File: config.mk
export PLATFORM = ihp-sg13g2
export DESIGN_NAME = multicycle_ctrl
export DESIGN_NICKNAME = d
export VERILOG_FILES = /design/src/rtl/multicycle_ctrl.sv
export SDC_FILE = /design/constraint.sdc
export NUM_CORES = 1
export LEC_CHECK = 0
export ABC_CLOCK_PERIOD_IN_PS = 3000
export BUFFER_PORTS_ARGS = -buffer_cell sg13g2_buf_1
export CAP_MARGIN = 20
export CORE_MARGIN = 30
export CORE_UTILIZATION = 60
export DETAILED_ROUTE_END_ITERATION = 8
export GPL_ROUTABILITY_DRIVEN = 1
export HOLD_SLACK_MARGIN = 0.02
export PLACE_DENSITY = 0.84
export SYNTH_ARGS = -nofsm -noshare
export SYNTH_HDL_FRONTEND = slang
export SYNTH_SLANG_ARGS = --single-unit
File: constraint.sdc
create_clock -name clk -period 3 [get_ports clk]
set_input_delay 0.15 -clock clk [delete_from_list [all_inputs] [get_ports clk]]
set_output_delay 0.15 -clock clk [all_outputs]
set_load 0.01 [all_outputs]
File: src/rtl/multicycle_ctrl.sv
// multicycle_ctrl: Moore sequencer for the multi-cycle MIPS datapath.
// It steps each instruction through fetch, decode, execute, memory and
// writeback, drives all datapath strobes and mux selects, counts retired
// instructions and halts on illegal opcodes or memory timeouts.
//
// Ports
//   clk, reset           rising-edge clock, async active-high reset
//   opcode               instruction[31:26] from IR
//   zf                   ALU zero flag
//   mem_ready            memory completes the current access this cycle
//   pc_we, pc_src        PC load strobe / source select
//   ir_we                IR load strobe
//   i_or_d               memory address select (0 = PC, 1 = ALUOut)
//   mem_read, mem_write  memory requests
//   reg_dst, mem_to_reg  register file write address / data selects
//   reg_write            register file write enable
//   alu_src_a/b, alu_op  ALU operand selects and ALU control
//   ext_op               1 = sign-extend immediate
//   instr_done           pulse on the last cycle of each instruction
//   instr_count          retired instruction count (wraps)
//   err                  sticky halt flag
//   state                current state encoding
module multicycle_ctrl #(
    parameter int unsigned MEM_TIMEOUT = 255
) (
    input  logic        clk,
    input  logic        reset,
    input  logic [5:0]  opcode,
    input  logic        zf,
    input  logic        mem_ready,
    output logic        pc_we,
    output logic [1:0]  pc_src,
    output logic        ir_we,
    output logic        i_or_d,
    output logic        mem_read,
    output logic        mem_write,
    output logic        reg_dst,
    output logic        mem_to_reg,
    output logic        reg_write,
    output logic        alu_src_a,
    output logic [1:0]  alu_src_b,
    output logic [1:0]  alu_op,
    output logic        ext_op,
    output logic        instr_done,
    output logic [31:0] instr_count,
    output logic        err,
    output logic [3:0]  state
);

    typedef enum logic [3:0] {
        FETCH    = 4'd0,
        DECODE   = 4'd1,
        MEM_ADDR = 4'd2,
        MEM_RD   = 4'd3,
        MEM_WB   = 4'd4,
        MEM_WR   = 4'd5,
        EXEC_R   = 4'd6,
        WB_R     = 4'd7,
        EXEC_I   = 4'd8,
        WB_I     = 4'd9,
        BRANCH   = 4'd10,
        JUMP     = 4'd11,
        HALT     = 4'd12
    } state_t;

    state_t      cur, nxt;
    logic [15:0] wait_cnt;
    logic [31:0] instr_cnt_q;
    logic        err_q;
    logic        in_wait;
    logic        timed_out;

    // States that hold on mem_ready and are subject to the timeout.
    assign in_wait   = (cur == FETCH) || (cur == MEM_RD) || (cur == MEM_WR);
    // The wait that would bring the count to MEM_TIMEOUT is the last one
    // allowed; a mem_ready in that same cycle still completes the access.
    assign timed_out = (wait_cnt == 16'(MEM_TIMEOUT - 1));

    always_comb begin
        nxt        = cur;
        pc_we      = 1'b0;
        pc_src     = 2'b00;
        ir_we      = 1'b0;
        i_or_d     = 1'b0;
        mem_read   = 1'b0;
        mem_write  = 1'b0;
        reg_dst    = 1'b0;
        mem_to_reg = 1'b0;
        reg_write  = 1'b0;
        alu_src_a  = 1'b0;
        alu_src_b  = 2'b00;
        alu_op     = 2'b00;
        ext_op     = 1'b0;
        instr_done = 1'b0;
        case (cur)
            FETCH: begin
                mem_read  = 1'b1;
                alu_src_b = 2'b01;
                pc_we     = mem_ready;
                ir_we     = mem_ready;
                if (mem_ready)      nxt = DECODE;
                else if (timed_out) nxt = HALT;
            end
            DECODE: begin
                alu_src_b = 2'b11;
                ext_op    = 1'b1;
                case (opcode)
                    6'b000000:                      nxt = EXEC_R;
                    6'b100011, 6'b101011:           nxt = MEM_ADDR;
                    6'b001000, 6'b001001,
                    6'b001100, 6'b001101:           nxt = EXEC_I;
                    6'b000100, 6'b000101:           nxt = BRANCH;
                    6'b000010:                      nxt = JUMP;
                    default:                        nxt = HALT;
                endcase
            end
            MEM_ADDR: begin
                alu_src_a = 1'b1;
                alu_src_b = 2'b10;
                ext_op    = 1'b1;
                // lw = 100011, sw = 101011: bit 3 separates them
                nxt       = opcode[3] ? MEM_WR : MEM_RD;
            end
            MEM_RD: begin
                mem_read = 1'b1;
                i_or_d   = 1'b1;
                if (mem_ready)      nxt = MEM_WB;
                else if (timed_out) nxt = HALT;
            end
            MEM_WB: begin
                reg_write  = 1'b1;
                mem_to_reg = 1'b1;
                instr_done = 1'b1;
                nxt        = FETCH;
            end
            MEM_WR: begin
                mem_write  = 1'b1;
                i_or_d     = 1'b1;
                instr_done = mem_ready;
                if (mem_ready)      nxt = FETCH;
                else if (timed_out) nxt = HALT;
            end
            EXEC_R: begin
                alu_src_a = 1'b1;
                alu_op    = 2'b10;
                nxt       = WB_R;
            end
            WB_R: begin
                reg_write  = 1'b1;
                reg_dst    = 1'b1;
                instr_done = 1'b1;
                nxt        = FETCH;
            end
            EXEC_I: begin
                alu_src_a = 1'b1;
                alu_src_b = 2'b10;
                alu_op    = 2'b11;
                // addi/addiu (0010x0/0010x1) sign-extend, andi/ori zero-extend
                ext_op    = ~opcode[2];
                nxt       = WB_I;
            end
            WB_I: begin
                reg_write  = 1'b1;
                instr_done = 1'b1;
                nxt        = FETCH;
            end
            BRANCH: begin
                alu_src_a  = 1'b1;
                alu_op     = 2'b01;
                pc_src     = 2'b01;
                // beq = 000100, bne = 000101
                pc_we      = opcode[0] ? ~zf : zf;
                instr_done = 1'b1;
                nxt        = FETCH;
            end
            JUMP: begin
                pc_src     = 2'b10;
                pc_we      = 1'b1;
                instr_done = 1'b1;
                nxt        = FETCH;
            end
            HALT:    nxt = HALT;
            default: nxt = HALT;
        endcase
        // Reset is asynchronous: kill every strobe the moment it rises so no
        // partial write leaks out before the state register clears.
        if (reset) begin
            pc_we      = 1'b0;
            ir_we      = 1'b0;
            mem_read   = 1'b0;
            mem_write  = 1'b0;
            reg_write  = 1'b0;
            instr_done = 1'b0;
        end
    end

    always_ff @(posedge clk or posedge reset) begin
        if (reset) begin
            cur         <= FETCH;
            wait_cnt    <= '0;
            instr_cnt_q <= '0;
            err_q       <= 1'b0;
        end else begin
            cur         <= nxt;
            // Staying in a wait state only happens without mem_ready, so
            // clearing otherwise also clears it on entry to the next wait.
            wait_cnt    <= (in_wait && !mem_ready) ? wait_cnt + 16'd1 : '0;
            instr_cnt_q <= instr_cnt_q + {31'd0, instr_done};
            if (nxt == HALT) err_q <= 1'b1;
        end
    end

    assign instr_count = instr_cnt_q;
    assign err         = err_q;
    assign state       = cur;

endmodule

Word level (Yosys, flattened, before mapping) --
Index checks and enable logic that the tools add are counted.
Word-level totals: register bits after elaboration 53, latch bits 0, bits in writable memories 0, ROM bits 0, input port bits 10, logic and storage cells 75, memories 0
Cells by class: add/sub/neg operators 2, $mul 0, div/mod/pow operators 0, order comparisons 0, equal/unequal tests 22, shift-type cells 0, mux-type cells 29, bitwise gates (word level) 2, reductions and logical operators 16
Operator list (count):
- adder 32 x 1 -> 32 bit | 1
- case mux 4 bit (8 select lines) | 1
- equality test 6 x 4 -> 1 bit, second input constant | 4
- equality test 4 bit, second input constant | 5
- case mux 4 bit (5 select lines) | 1
- adder 16 x 1 -> 16 bit, second input constant | 1
- equality test 16 x 8 -> 1 bit, second input constant | 1
- equality test 4 x 3 -> 1 bit, second input constant | 4
- 2-to-1 mux 16 bit | 1
- 2-to-1 mux 4 bit | 4
- 2-to-1 mux 1 bit | 15
- equality test 6 x 3 -> 1 bit, second input constant | 2
- equality test 6 bit, second input constant | 2
- case mux 2 bit (3 select lines) | 2
- OR reduction 2 bit | 6
- equality test 4 x 2 -> 1 bit, second input constant | 2
- OR reduction 4 bit | 2
- equality test 6 x 2 -> 1 bit, second input constant | 1
- logical NOT 6 bit | 1
- OR reduction 5 bit | 1
- equality test 4 x 1 -> 1 bit, second input constant | 1
- logical NOT 4 bit | 1
- case mux 1 bit (2 select lines) | 2
- case mux 2 bit (2 select lines) | 1
- 7 further kinds | 9

Longest topological paths before layout --
Gate-level depths: netlist (run 1).
depth after elaboration 5, mapped depth 7, depth with buffers taken out 6

Least setup slack after synthesis (run 1) --
Ideal clock, no wire load.
path kind in2out, start in reset, end out pc_we, arrival 1537 ps, required time 2850 ps, slack 1313 ps, stages on the path 4, cells stage by stage buf_1 inv_1 and3_1 nand2b_1
Between the ends: word-level cells in the longest chain between the ends 1
Ends and longest elaborated chain:
- start: declaration | line 27 | input logic reset,
- 2-to-1 mux 1 bit | line 187 | if (reset) begin
- end: declaration | line 31 | output logic pc_we,
Every way passes these cells.

Final worst setup path (run 1) --
start reg instr_cnt_q[1], in the netlist instr_count[1], end reg instr_cnt_q[21], in the netlist instr_count[21]
Between the ends: word-level cells in the longest chain between the ends 1
Ends and longest elaborated chain:
- start: declaration | line 68 | logic [31:0] instr_cnt_q;
- start signal: assignment | line 208 | instr_cnt_q <= instr_cnt_q + {31'd0, instr_done};
- adder 32 x 1 -> 32 bit | line 208
Every way passes these cells. A chain may end at the register's enable or synchronous reset.

==> qor.yml, run 1 <==
rows: 24
antenna_left: 0
clock_path_buffers: 2
cp_slowest_stage_delay_ns: 0.25
netlist_top_cells_area: "dfrbpq_1, xnor2_1, xor2_1"
synth_area_leader_cell: "dfrbpq_1"
fp.dieH_microns: 154
insertion_delay_ns: 0.23
cts_tree: "built"
rsz0062_at_grt: "no"
diodes: 0
routed_wl_microns: 10700
start_util_pct: 62.2
cpMaxStageDelayCell: "dfrbpq_1"
dieArea_sq_mm: 0.0236
maxCapViolations: 0
tightestPinTransition_ns: 0.342
path_max_fanout: 8
drt_iter0_drc: 194
metal2Wirelength_microns: 5550
vias_per_cell: 6.28
synth_comb_area_leader: "simple AND/OR/NAND/NOR gates"
grt_pass1_wl_microns: 16800
crit_chain: "and4_1 > nand3_1 > nor4_2 > nand2_2 > buf_1 > nor3_2 > xor2_1"
antenna_found_initial: 0
design.core.area_sq_mm: 0.00845
avgSynthCellArea_sq_um: 16.8
finClkSkew_ns: 0.00450
setup-violations-final: 0
wire_per_inst_microns: 26.8
fill_cells: 395
cts_max_level: 3
numCtsBuffers: 9
slew_headroom_pct: 86.3
synth_top_area_share_pct: 49.4
synth_nets: 323
yosysWarnings: 1
grt_pass1_vias: 2567
holdWs_ns: 0.252
ys_ff_latch: 53
fin_util_pct: 70.1
wl_metal3_microns: 5050
synth-simple-area-share_pct: 29.1
taps: 0
postCtsSetupRepairBufs: 0
vias: 2504
grt_overflow: 0
wl_metal4_microns: 111
cp-start-kind: "flip-flop"
drtPass1Iterations: 4
ctsHoldBuffers: 0
drc: 0
peakVddDrop_uv: 1760
power_mw: 1.75
final_period_minus_worst_setup_slack_ns: 1.64
critPathCaptureType: "flip-flop"
fin_tns_setup_ns: 0
synth_mux_area_share_pct: 0
nNetsFinal: 408
crit_family: "simple AND/OR/NAND/NOR gates"
hp-class: "input port to flip-flop"
postCtsResizedCells: 0
finalCritPeriodShare_pct: 54.7
syn_inst: 313
yosysUniqueCellTypes: 27
grt_use_total_pct: 6.25
critical_path_arrival_ns: 1.74
crit_type: "flip-flop to flip-flop"
syn_area_sq_mm: 0.00526
critPathBufInv: 1
grt_max_degree: 9
slew_viol_final: 0
synth-xor-area-share_pct: 13.8
fmax_ghz: 0.610
drive_above_1_share_pct: 5.01
status: "completed"
synth_sequential_area_ratio_pct: 49.4
io_pins: 64
setup_ws_ns: 1.36
syn_to_final_growth_pct: 12.7
finalWeightedCongestion: 0.533
synthFlopType: "dfrbpq_1"
place_hpwl_microns: 8680
clock_sinks: 53
worst_setup_hold_path_clk_slew_ns: 0.05
root_buffer: "buf_4"
cellPowerDensity_mw_per_mm2: 295
portBuffers: 63
die_w_microns: 154
crit_required_ns: 3.10
hold_violations: 0
dp_slack_ns: 1.39
synth_compound_area_share_pct: 4.97
p_leak_nw: 185
drv_fanout: 0
## metrics by stage
step,instances,instance area [sq um]
2_1_floorplan,313,5260
3_3_place_gp,387,5780
3_5_place_dp,387,5780
4_1_cts,399,5930
5_1_grt,399,5930
6_report,399,5930
## Yosys cell counts, types with 3 or more instances
master and n:
a21oi_1 12, and3_1 5, nor4_1 8, nor3_2 7, xor2_1 25, o21ai_1 8
and4_1 3, dfrbpq_1 53, nand3_1 27, a21o_1 4, or2_1 4, nor3_1 8
nor2b_1 3, xnor2_1 25, nand4_1 15, nor2_1 41, inv_1 9, buf_1 10
nand2_1 24, nand2b_1 10, and2_1 4
## power by group
group,switching (mW),internal [mW],total (mW)
registers,0.0495,1.03,1.08
clock network,0.148,0.114,0.262
logic,0.258,0.146,0.405
## worst reg2reg max path, stage delays in order, from the launching register on
cell,delay [ns]
dfrbpq_1,0.25
and4_1,0.20
nand3_1,0.18
nor4_2,0.21
nand2_2,0.17
buf_1,0.23
nor3_2,0.14
xor2_1,0.13
## path summary, 6_finish.rpt
kind	slack [ns]	startpoint	to	cells after the start
worst max-delay path	1.36	instr_count[1]$_DFF_PP0_	instr_count[21]$_DFF_PP0_	7
worst min-delay path	0.25	opcode[3]	state[1]$_DFF_PP0_	4
worst max register to register	1.36	instr_count[1]$_DFF_PP0_	instr_count[21]$_DFF_PP0_	7
worst min register to register	0.28	instr_count[31]$_DFF_PP0_	instr_count[31]$_DFF_PP0_	1
max in group asynchronous	1.69	reset	wait_cnt[8]$_DFF_PP0_	6
min in group asynchronous	0.44	reset	instr_count[31]$_DFF_PP0_	2
## per-layer routing
| metal | track usage [%] | up-vias | share of wire [%] |
|---|---|---|---|
| Metal5 | 0 | - | 0 |
| Metal4 | 0 | 0 | 1.0 |
| Metal3 | 9.95 | 37 | 47 |
| Metal2 | 15.7 | 1180 | 52 |
| Metal1 | - | 1287 | - |
## sequential cells by signal, indices dropped and copies added (netlist names)
signal       count
state            4
instr_count     32
wait_cnt        16
err              1
## area by class of cell
type	instances	area, sq um	area share [%]
Sequential cell	53	2600	43.8
Multi-Input combinational cell	240	2520	42.5
Timing Repair Buffer	85	617	10.4
Clock buffer	9	131	2.20
Inverter	9	49.0	0.827
Clock inverter	3	16.3	0.276
## cell families after synthesis
kind of cell	Yosys count
xor+xnor	50
compound gates	26
simple gates	164
flops	53
buf+inv	20
## layout by cell type, fill, tap and decap left out
cell      Yosys  layout
buf_1        10      85
and2_1        4       4
nor3_2        7       7
buf_4         0       9
xnor2_1      25      25
or2_1         4       4
and3_1        5       5
dfrbpq_1     53      53
nor4_2        2       2
nor2_1       41      41
nor2_2        1       1
xor2_1       25      25
nand2b_1     10      10
nand4_1      15      15
nor2b_1       3       3
a221oi_1      2       2
nor4_1        8       8
or3_1         1       1
nand2_2       1       1
and4_1        3       3
inv_1         9      12
a21oi_1      12      12
o21ai_1       8       8
nand2_1      24      24
nand3_1      27      27
nor3_1        8       8
a21o_1        4       4
(Power assumes the default switching activity.)
==> inputs of run 2 (changes only) <==
Settings changed: ABC_CLOCK_PERIOD_IN_PS 3000 to 1600, CORE_UTILIZATION 60 to 56, PLACE_DENSITY 0.84 to 0.78.
Clock period 3 ns to 1.6 ns, I/O delays scaled along.
==> run 2 against run 1 <==
Compared with the run above: total power increased by 88%; cell count increased by 2.3%; clock skew decreased by 0.00055 ns; critical endpoint is now instr_count[23]$_DFF_PP0_; largest power group unchanged.
==> qor.yml, run 2 (synthesized netlist as in run 1, its figures left out) <==
vias: 2485
reg2regPathDepth: 7
grt_pass1_vias: 2508
grt_use_total_pct: 5.87
cp-start-kind: "flip-flop"
path_max_fanout: 5
cp_num_cells: 7
r2r_slack_ns: 0.10
status: "completed"
dp_cells: 391
finalWeightedCongestion: 0.581
peakVddDrop_uv: 3940
setup_ws_ns: 0.103
finClkSkew_ns: 0.00395
dp_slack_ns: -0.00920
syn_to_final_growth_pct: 14.0
hp-class: "input port to flip-flop"
portBuffers: 63
drt_iter0_drc: 139
fp.dieH_microns: 157
layout_common_cells: "buf_1, dfrbpq_1, nor2_1, nand3_1"
setup-violations-final: 0
clock_path_buffers: 2
design_area_sq_mm: 0.00599
p_leak_nw: 223
grt_max_degree: 9
maxCapViolations: 0
slew_viol_final: 0
crit_type: "flip-flop to flip-flop"
crit_family: "simple AND/OR/NAND/NOR gates"
design.core.area_sq_mm: 0.00912
critical_path_arrival_ns: 1.61
root_buffer: "buf_4"
hold_violations: 0
insertion_delay_ns: 0.23
drive_above_1_share_pct: 5.39
largest_reg_flops: 32
vias_per_cell: 6.09
diodes: 0
cellPowerDensity_mw_per_mm2: 549
cts_max_level: 3
drc: 0
final_common_cell: "buf_1"
placed_area_sq_mm: 0.00581
io_pins: 64
ctsHoldBuffers: 0
holdPathEnd: "state[1]$_DFF_PP0_"
holdWs_ns: 0.178
dieArea_sq_mm: 0.0246
instances_no_fill: 408
cp_slowest_stage_delay_ns: 0.24
holdPathStages: 4
grt_overflow: 0
wire_per_inst_microns: 25.8
cpMaxStageDelayCell: "dfrbpq_1"
fmax_ghz: 0.668
rows: 25
slew_headroom_pct: 85.7
final_period_minus_worst_setup_slack_ns: 1.50
clock_sinks: 53
fill_cells: 441
tightestPinTransition_ns: 0.359
antenna_found_initial: 0
drv_fanout: 0
cts_tree: "built"
nNetsFinal: 417
grt_pass1_wl_microns: 16200
place_hpwl_microns: 8450
antenna_left: 0
die_w_microns: 157
crit_chain: "and4_1 > nand3_1 > nor4_2 > nand2_2 > buf_1 > nor4_1 > xor2_1"
fin_util_pct: 65.8
finalCritPeriodShare_pct: 93.5
start_util_pct: 57.7
timing.rr.start: "instr_count[2]$_DFF_PP0_"
rsz0062_at_grt: "no"
drtPass1Iterations: 4
critPathCaptureType: "flip-flop"
r2r-end: "instr_count[23]$_DFF_PP0_"
critPathBufInv: 1
min-delay-start: "opcode[3]"
worst_setup_hold_path_clk_slew_ns: 0.05
numCtsBuffers: 9
crit_required_ns: 1.71
routed_wl_microns: 10500
taps: 0
-- run 2: power by group --
group	switching, mW	internal (mW)	total, mW
registers	0.0916	1.93	2.02
logic	0.490	0.288	0.778
clock network	0.275	0.213	0.488
-- run 2: repair_timing --
item                                    in CTS  in global routing
setup buffers                                0                  5
endpoints found under the setup margin       4                  8
resized for setup                            1                  0
pin swaps                                    0                  2
-- run 2: worst register-to-register path, stage by stage (launching register included) --
cell	delay [ns]
dfrbpq_1	0.24
and4_1	0.22
nand3_1	0.15
nor4_2	0.19
nand2_2	0.12
buf_1	0.12
nor4_1	0.19
xor2_1	0.14
-- run 2: layout make-up --
cell class / count / area, sq um / share of cell area [%]
inverters: 9 / 49.0 / 0.817
multi-input cells: 240 / 2520 / 42.0
clock inverters: 3 / 16.3 / 0.272
clock buffers: 9 / 131 / 2.18
repair buffers: 94 / 686 / 11.4
flip-flops and latches: 53 / 2600 / 43.3
-- run 2: layer usage --
| metal | up-vias | GRT usage (%) | wire length [microns] |
|---|---|---|---|
| Metal1 | 1306 | - | - |
| Metal2 | 1126 | 14.5 | 5370 |
| Metal3 | 53 | 9.53 | 4930 |
| Metal4 | 0 | 0 | 221 |
| Metal5 | - | 0 | 0 |
-- run 2: metrics by stage --
step / TNS [ns] / power (mW)
after floorplan: 0 / 2.51
after global placement: 0 / 2.81
after detailed placement: -0.00920 / 2.82
after CTS: 0 / 3.31
after global routing: 0 / 3.44
final: 0 / 3.29
-- run 2: worst max path at each step --
| stage | startpoint | slack (ns) | end |
|---|---|---|---|
| floorplan | reset | 0.05 | pc_we |
| global placement | instr_count[1]$_DFF_PP0_ | 0.11 | instr_count[20]$_DFF_PP0_ |
| detailed placement | instr_count[1]$_DFF_PP0_ | -0.009 | instr_count[17]$_DFF_PP0_ |
| CTS | instr_count[2]$_DFF_PP0_ | 0.01 | instr_count[17]$_DFF_PP0_ |
| global route | instr_count[2]$_DFF_PP0_ | 0.03 | instr_count[25]$_DFF_PP0_ |
| finish | instr_count[2]$_DFF_PP0_ | 0.10 | instr_count[23]$_DFF_PP0_ |
==> inputs of run 3 (changes only) <==
Settings changed: BUFFER_PORTS_ARGS -buffer_cell sg13g2_buf_1 to unset, CORE_UTILIZATION 56 to 62, DONT_BUFFER_PORTS set to 1, PLACE_DENSITY 0.78 to 0.77.
==> run 3 against run 2 <==
Compared with the run above: total power down 3.4%; worst hold slack worse by 0.14 ns; clock power is 3% lower; clock skew is 0.0021 ns higher; fmax is 2.5% higher; non-clock buffer count shrank 57; critical path depth unchanged; register-to-register slack improved by 0.04 ns; setup slack improved by 0.037 ns; critical path type unchanged; critical endpoint is now instr_count[20]$_DFF_PP0_; largest cell class unchanged.
==> qor.yml, run 3 (synthesized netlist as in run 1, its figures left out) <==
status: "completed"
setup_ws_ns: 0.140
finalWeightedCongestion: 0.549
critPathCaptureType: "flip-flop"
pwr-share-comb_pct: 22.2
crit_type: "flip-flop to flip-flop"
finClkSkew_ns: 0.00610
holdWs_ns: 0.0429
design.core.area_sq_mm: 0.00832
cts_max_level: 3
io_pins: 64
final_common_cell: "dfrbpq_1"
gr-usage-metal3_pct: 9.28
drt_iter0_drc: 113
placed_area_sq_mm: 0.00539
rsz0062_at_grt: "no"
rows: 24
crit_required_ns: 1.70
clock_path_buffers: 2
vias: 2258
setup-violations-final: 0
largest_reg_flops: 32
peakVddDrop_uv: 4390
fp.dieH_microns: 152
fin_util_pct: 67.4
drtPass1Iterations: 4
place_hpwl_microns: 7940
numCtsBuffers: 9
finalCritPeriodShare_pct: 91.2
grt_overflow: 0
root_buffer: "buf_4"
cp-start-kind: "flip-flop"
antenna_found_initial: 0
instances_no_fill: 351
insertion_delay_ns: 0.23
hp-class: "input port to flip-flop"
maxCapViolations: 0
seq_area_sq_mm: 0.00260
routed_wl_microns: 9950
worst_setup_hold_path_clk_slew_ns: 0.05
antenna_left: 0
seqPwrFrac_pct: 62.8
multi_input_area_sq_mm: 0.00252
design_area_sq_mm: 0.00561
cts_tree: "built"
hold_violations: 0
grt-busiest-layer: "Metal2"
dp_cells: 333
final_period_minus_worst_setup_slack_ns: 1.46
cpMaxStageDelayCell: "nor4_2"
r2r_slack_ns: 0.14
die_w_microns: 152
start_util_pct: 63.2
syn_to_final_growth_pct: 6.66
clockPowerShare_pct: 14.9
portBuffers: 0
fin_tns_setup_ns: 0
sw_frac_of_total_pct: 25.2
crit_family: "simple AND/OR/NAND/NOR gates"
clock_sinks: 53
power_switching_mw: 0.801
slew_viol_final: 0
drv_fanout: 0
taps: 0
use_metal4_pct: 0
fill_cells: 394
nNetsFinal: 360
critPathBufInv: 1
crit_chain: "and4_1 > nand3_1 > nor4_2 > nand2_2 > buf_2 > nor3_2 > xor2_1"
drc: 0
vias_per_cell: 6.43
power_mw: 3.18
dieArea_sq_mm: 0.0231
tightestPinTransition_ns: 0.356
cellPowerDensity_mw_per_mm2: 567
drive_above_1_share_pct: 6.27
path_max_fanout: 8
diodes: 0
grtUsagemetal2_pct: 14.3
p_leak_nw: 197
grt_use_total_pct: 5.75
critical_path_arrival_ns: 1.56
slew_headroom_pct: 85.8
intPower_mw: 2.38
grt_pass1_vias: 2270
grt_pass1_wl_microns: 15200
wire_per_inst_microns: 28.4
layout_common_cells: "dfrbpq_1, nor2_1, buf_1, nand3_1"
cp_slowest_stage_delay_ns: 0.20
dp_slack_ns: 0.0957
grt_max_degree: 9
fmax_ghz: 0.685
[run 3: changes by cell type in the layout (fill, tap and decap cells not counted)]
cell / change
dlygate4sd3_1: +3
buf_1: -60
[run 3: path summary, 6_finish.rpt]
check / end / depth (start not counted) / from
setup / recovery: instr_count[20]$_DFF_PP0_ / 7 / instr_count[3]$_DFF_PP0_
hold reg to reg: instr_count[14]$_DFF_PP0_ / 1 / instr_count[14]$_DFF_PP0_
setup reg to reg: instr_count[20]$_DFF_PP0_ / 7 / instr_count[3]$_DFF_PP0_
min in group asynchronous: state[0]$_DFF_PP0_ / 1 / reset
hold / removal: instr_count[31]$_DFF_PP0_ / 3 / reset
max in group asynchronous: wait_cnt[0]$_DFF_PP0_ / 3 / reset
[run 3: what timing repair did]
item | 4_1_cts | 5_1_grt
endpoints found under the hold margin | 2 | 1
gates resized for setup | 0 | 1
endpoints found under the setup margin | 0 | 7
hold buffers | 2 | 1
setup buffers | 0 | 3
[run 3: area by class of cell]
class / instances / share of cell area (%)
timing repair buffer: 37 / 5.34
clock inverter: 3 / 0.291
clock buffer: 9 / 2.33
multi-input combinational: 240 / 44.9
inverter: 9 / 0.874
sequential: 53 / 46.3
[run 3: power by group through the flow]
stage          Combinational (mW)  Sequential, mW  Clock [mW]
2_1_floorplan               0.466            2.04           0
3_3_place_gp                0.695            2.02           0
3_5_place_dp                0.711            2.02           0
4_1_cts                     0.717            2.00       0.487
5_1_grt                     0.793            2.01       0.533
6_report                    0.706            2.00       0.475
[run 3: tightest hold or removal path, stage by stage]
cell and delay, ns:
nor4_2 0.03, nand4_1 0.05, xnor2_1 0.07
[run 3: metal layers]
layer	routed length (microns)	vias to the layer above
Metal1	-	1197
Metal2	5330	1033
Metal3	4510	28
Metal4	115	0
Metal5	0	-
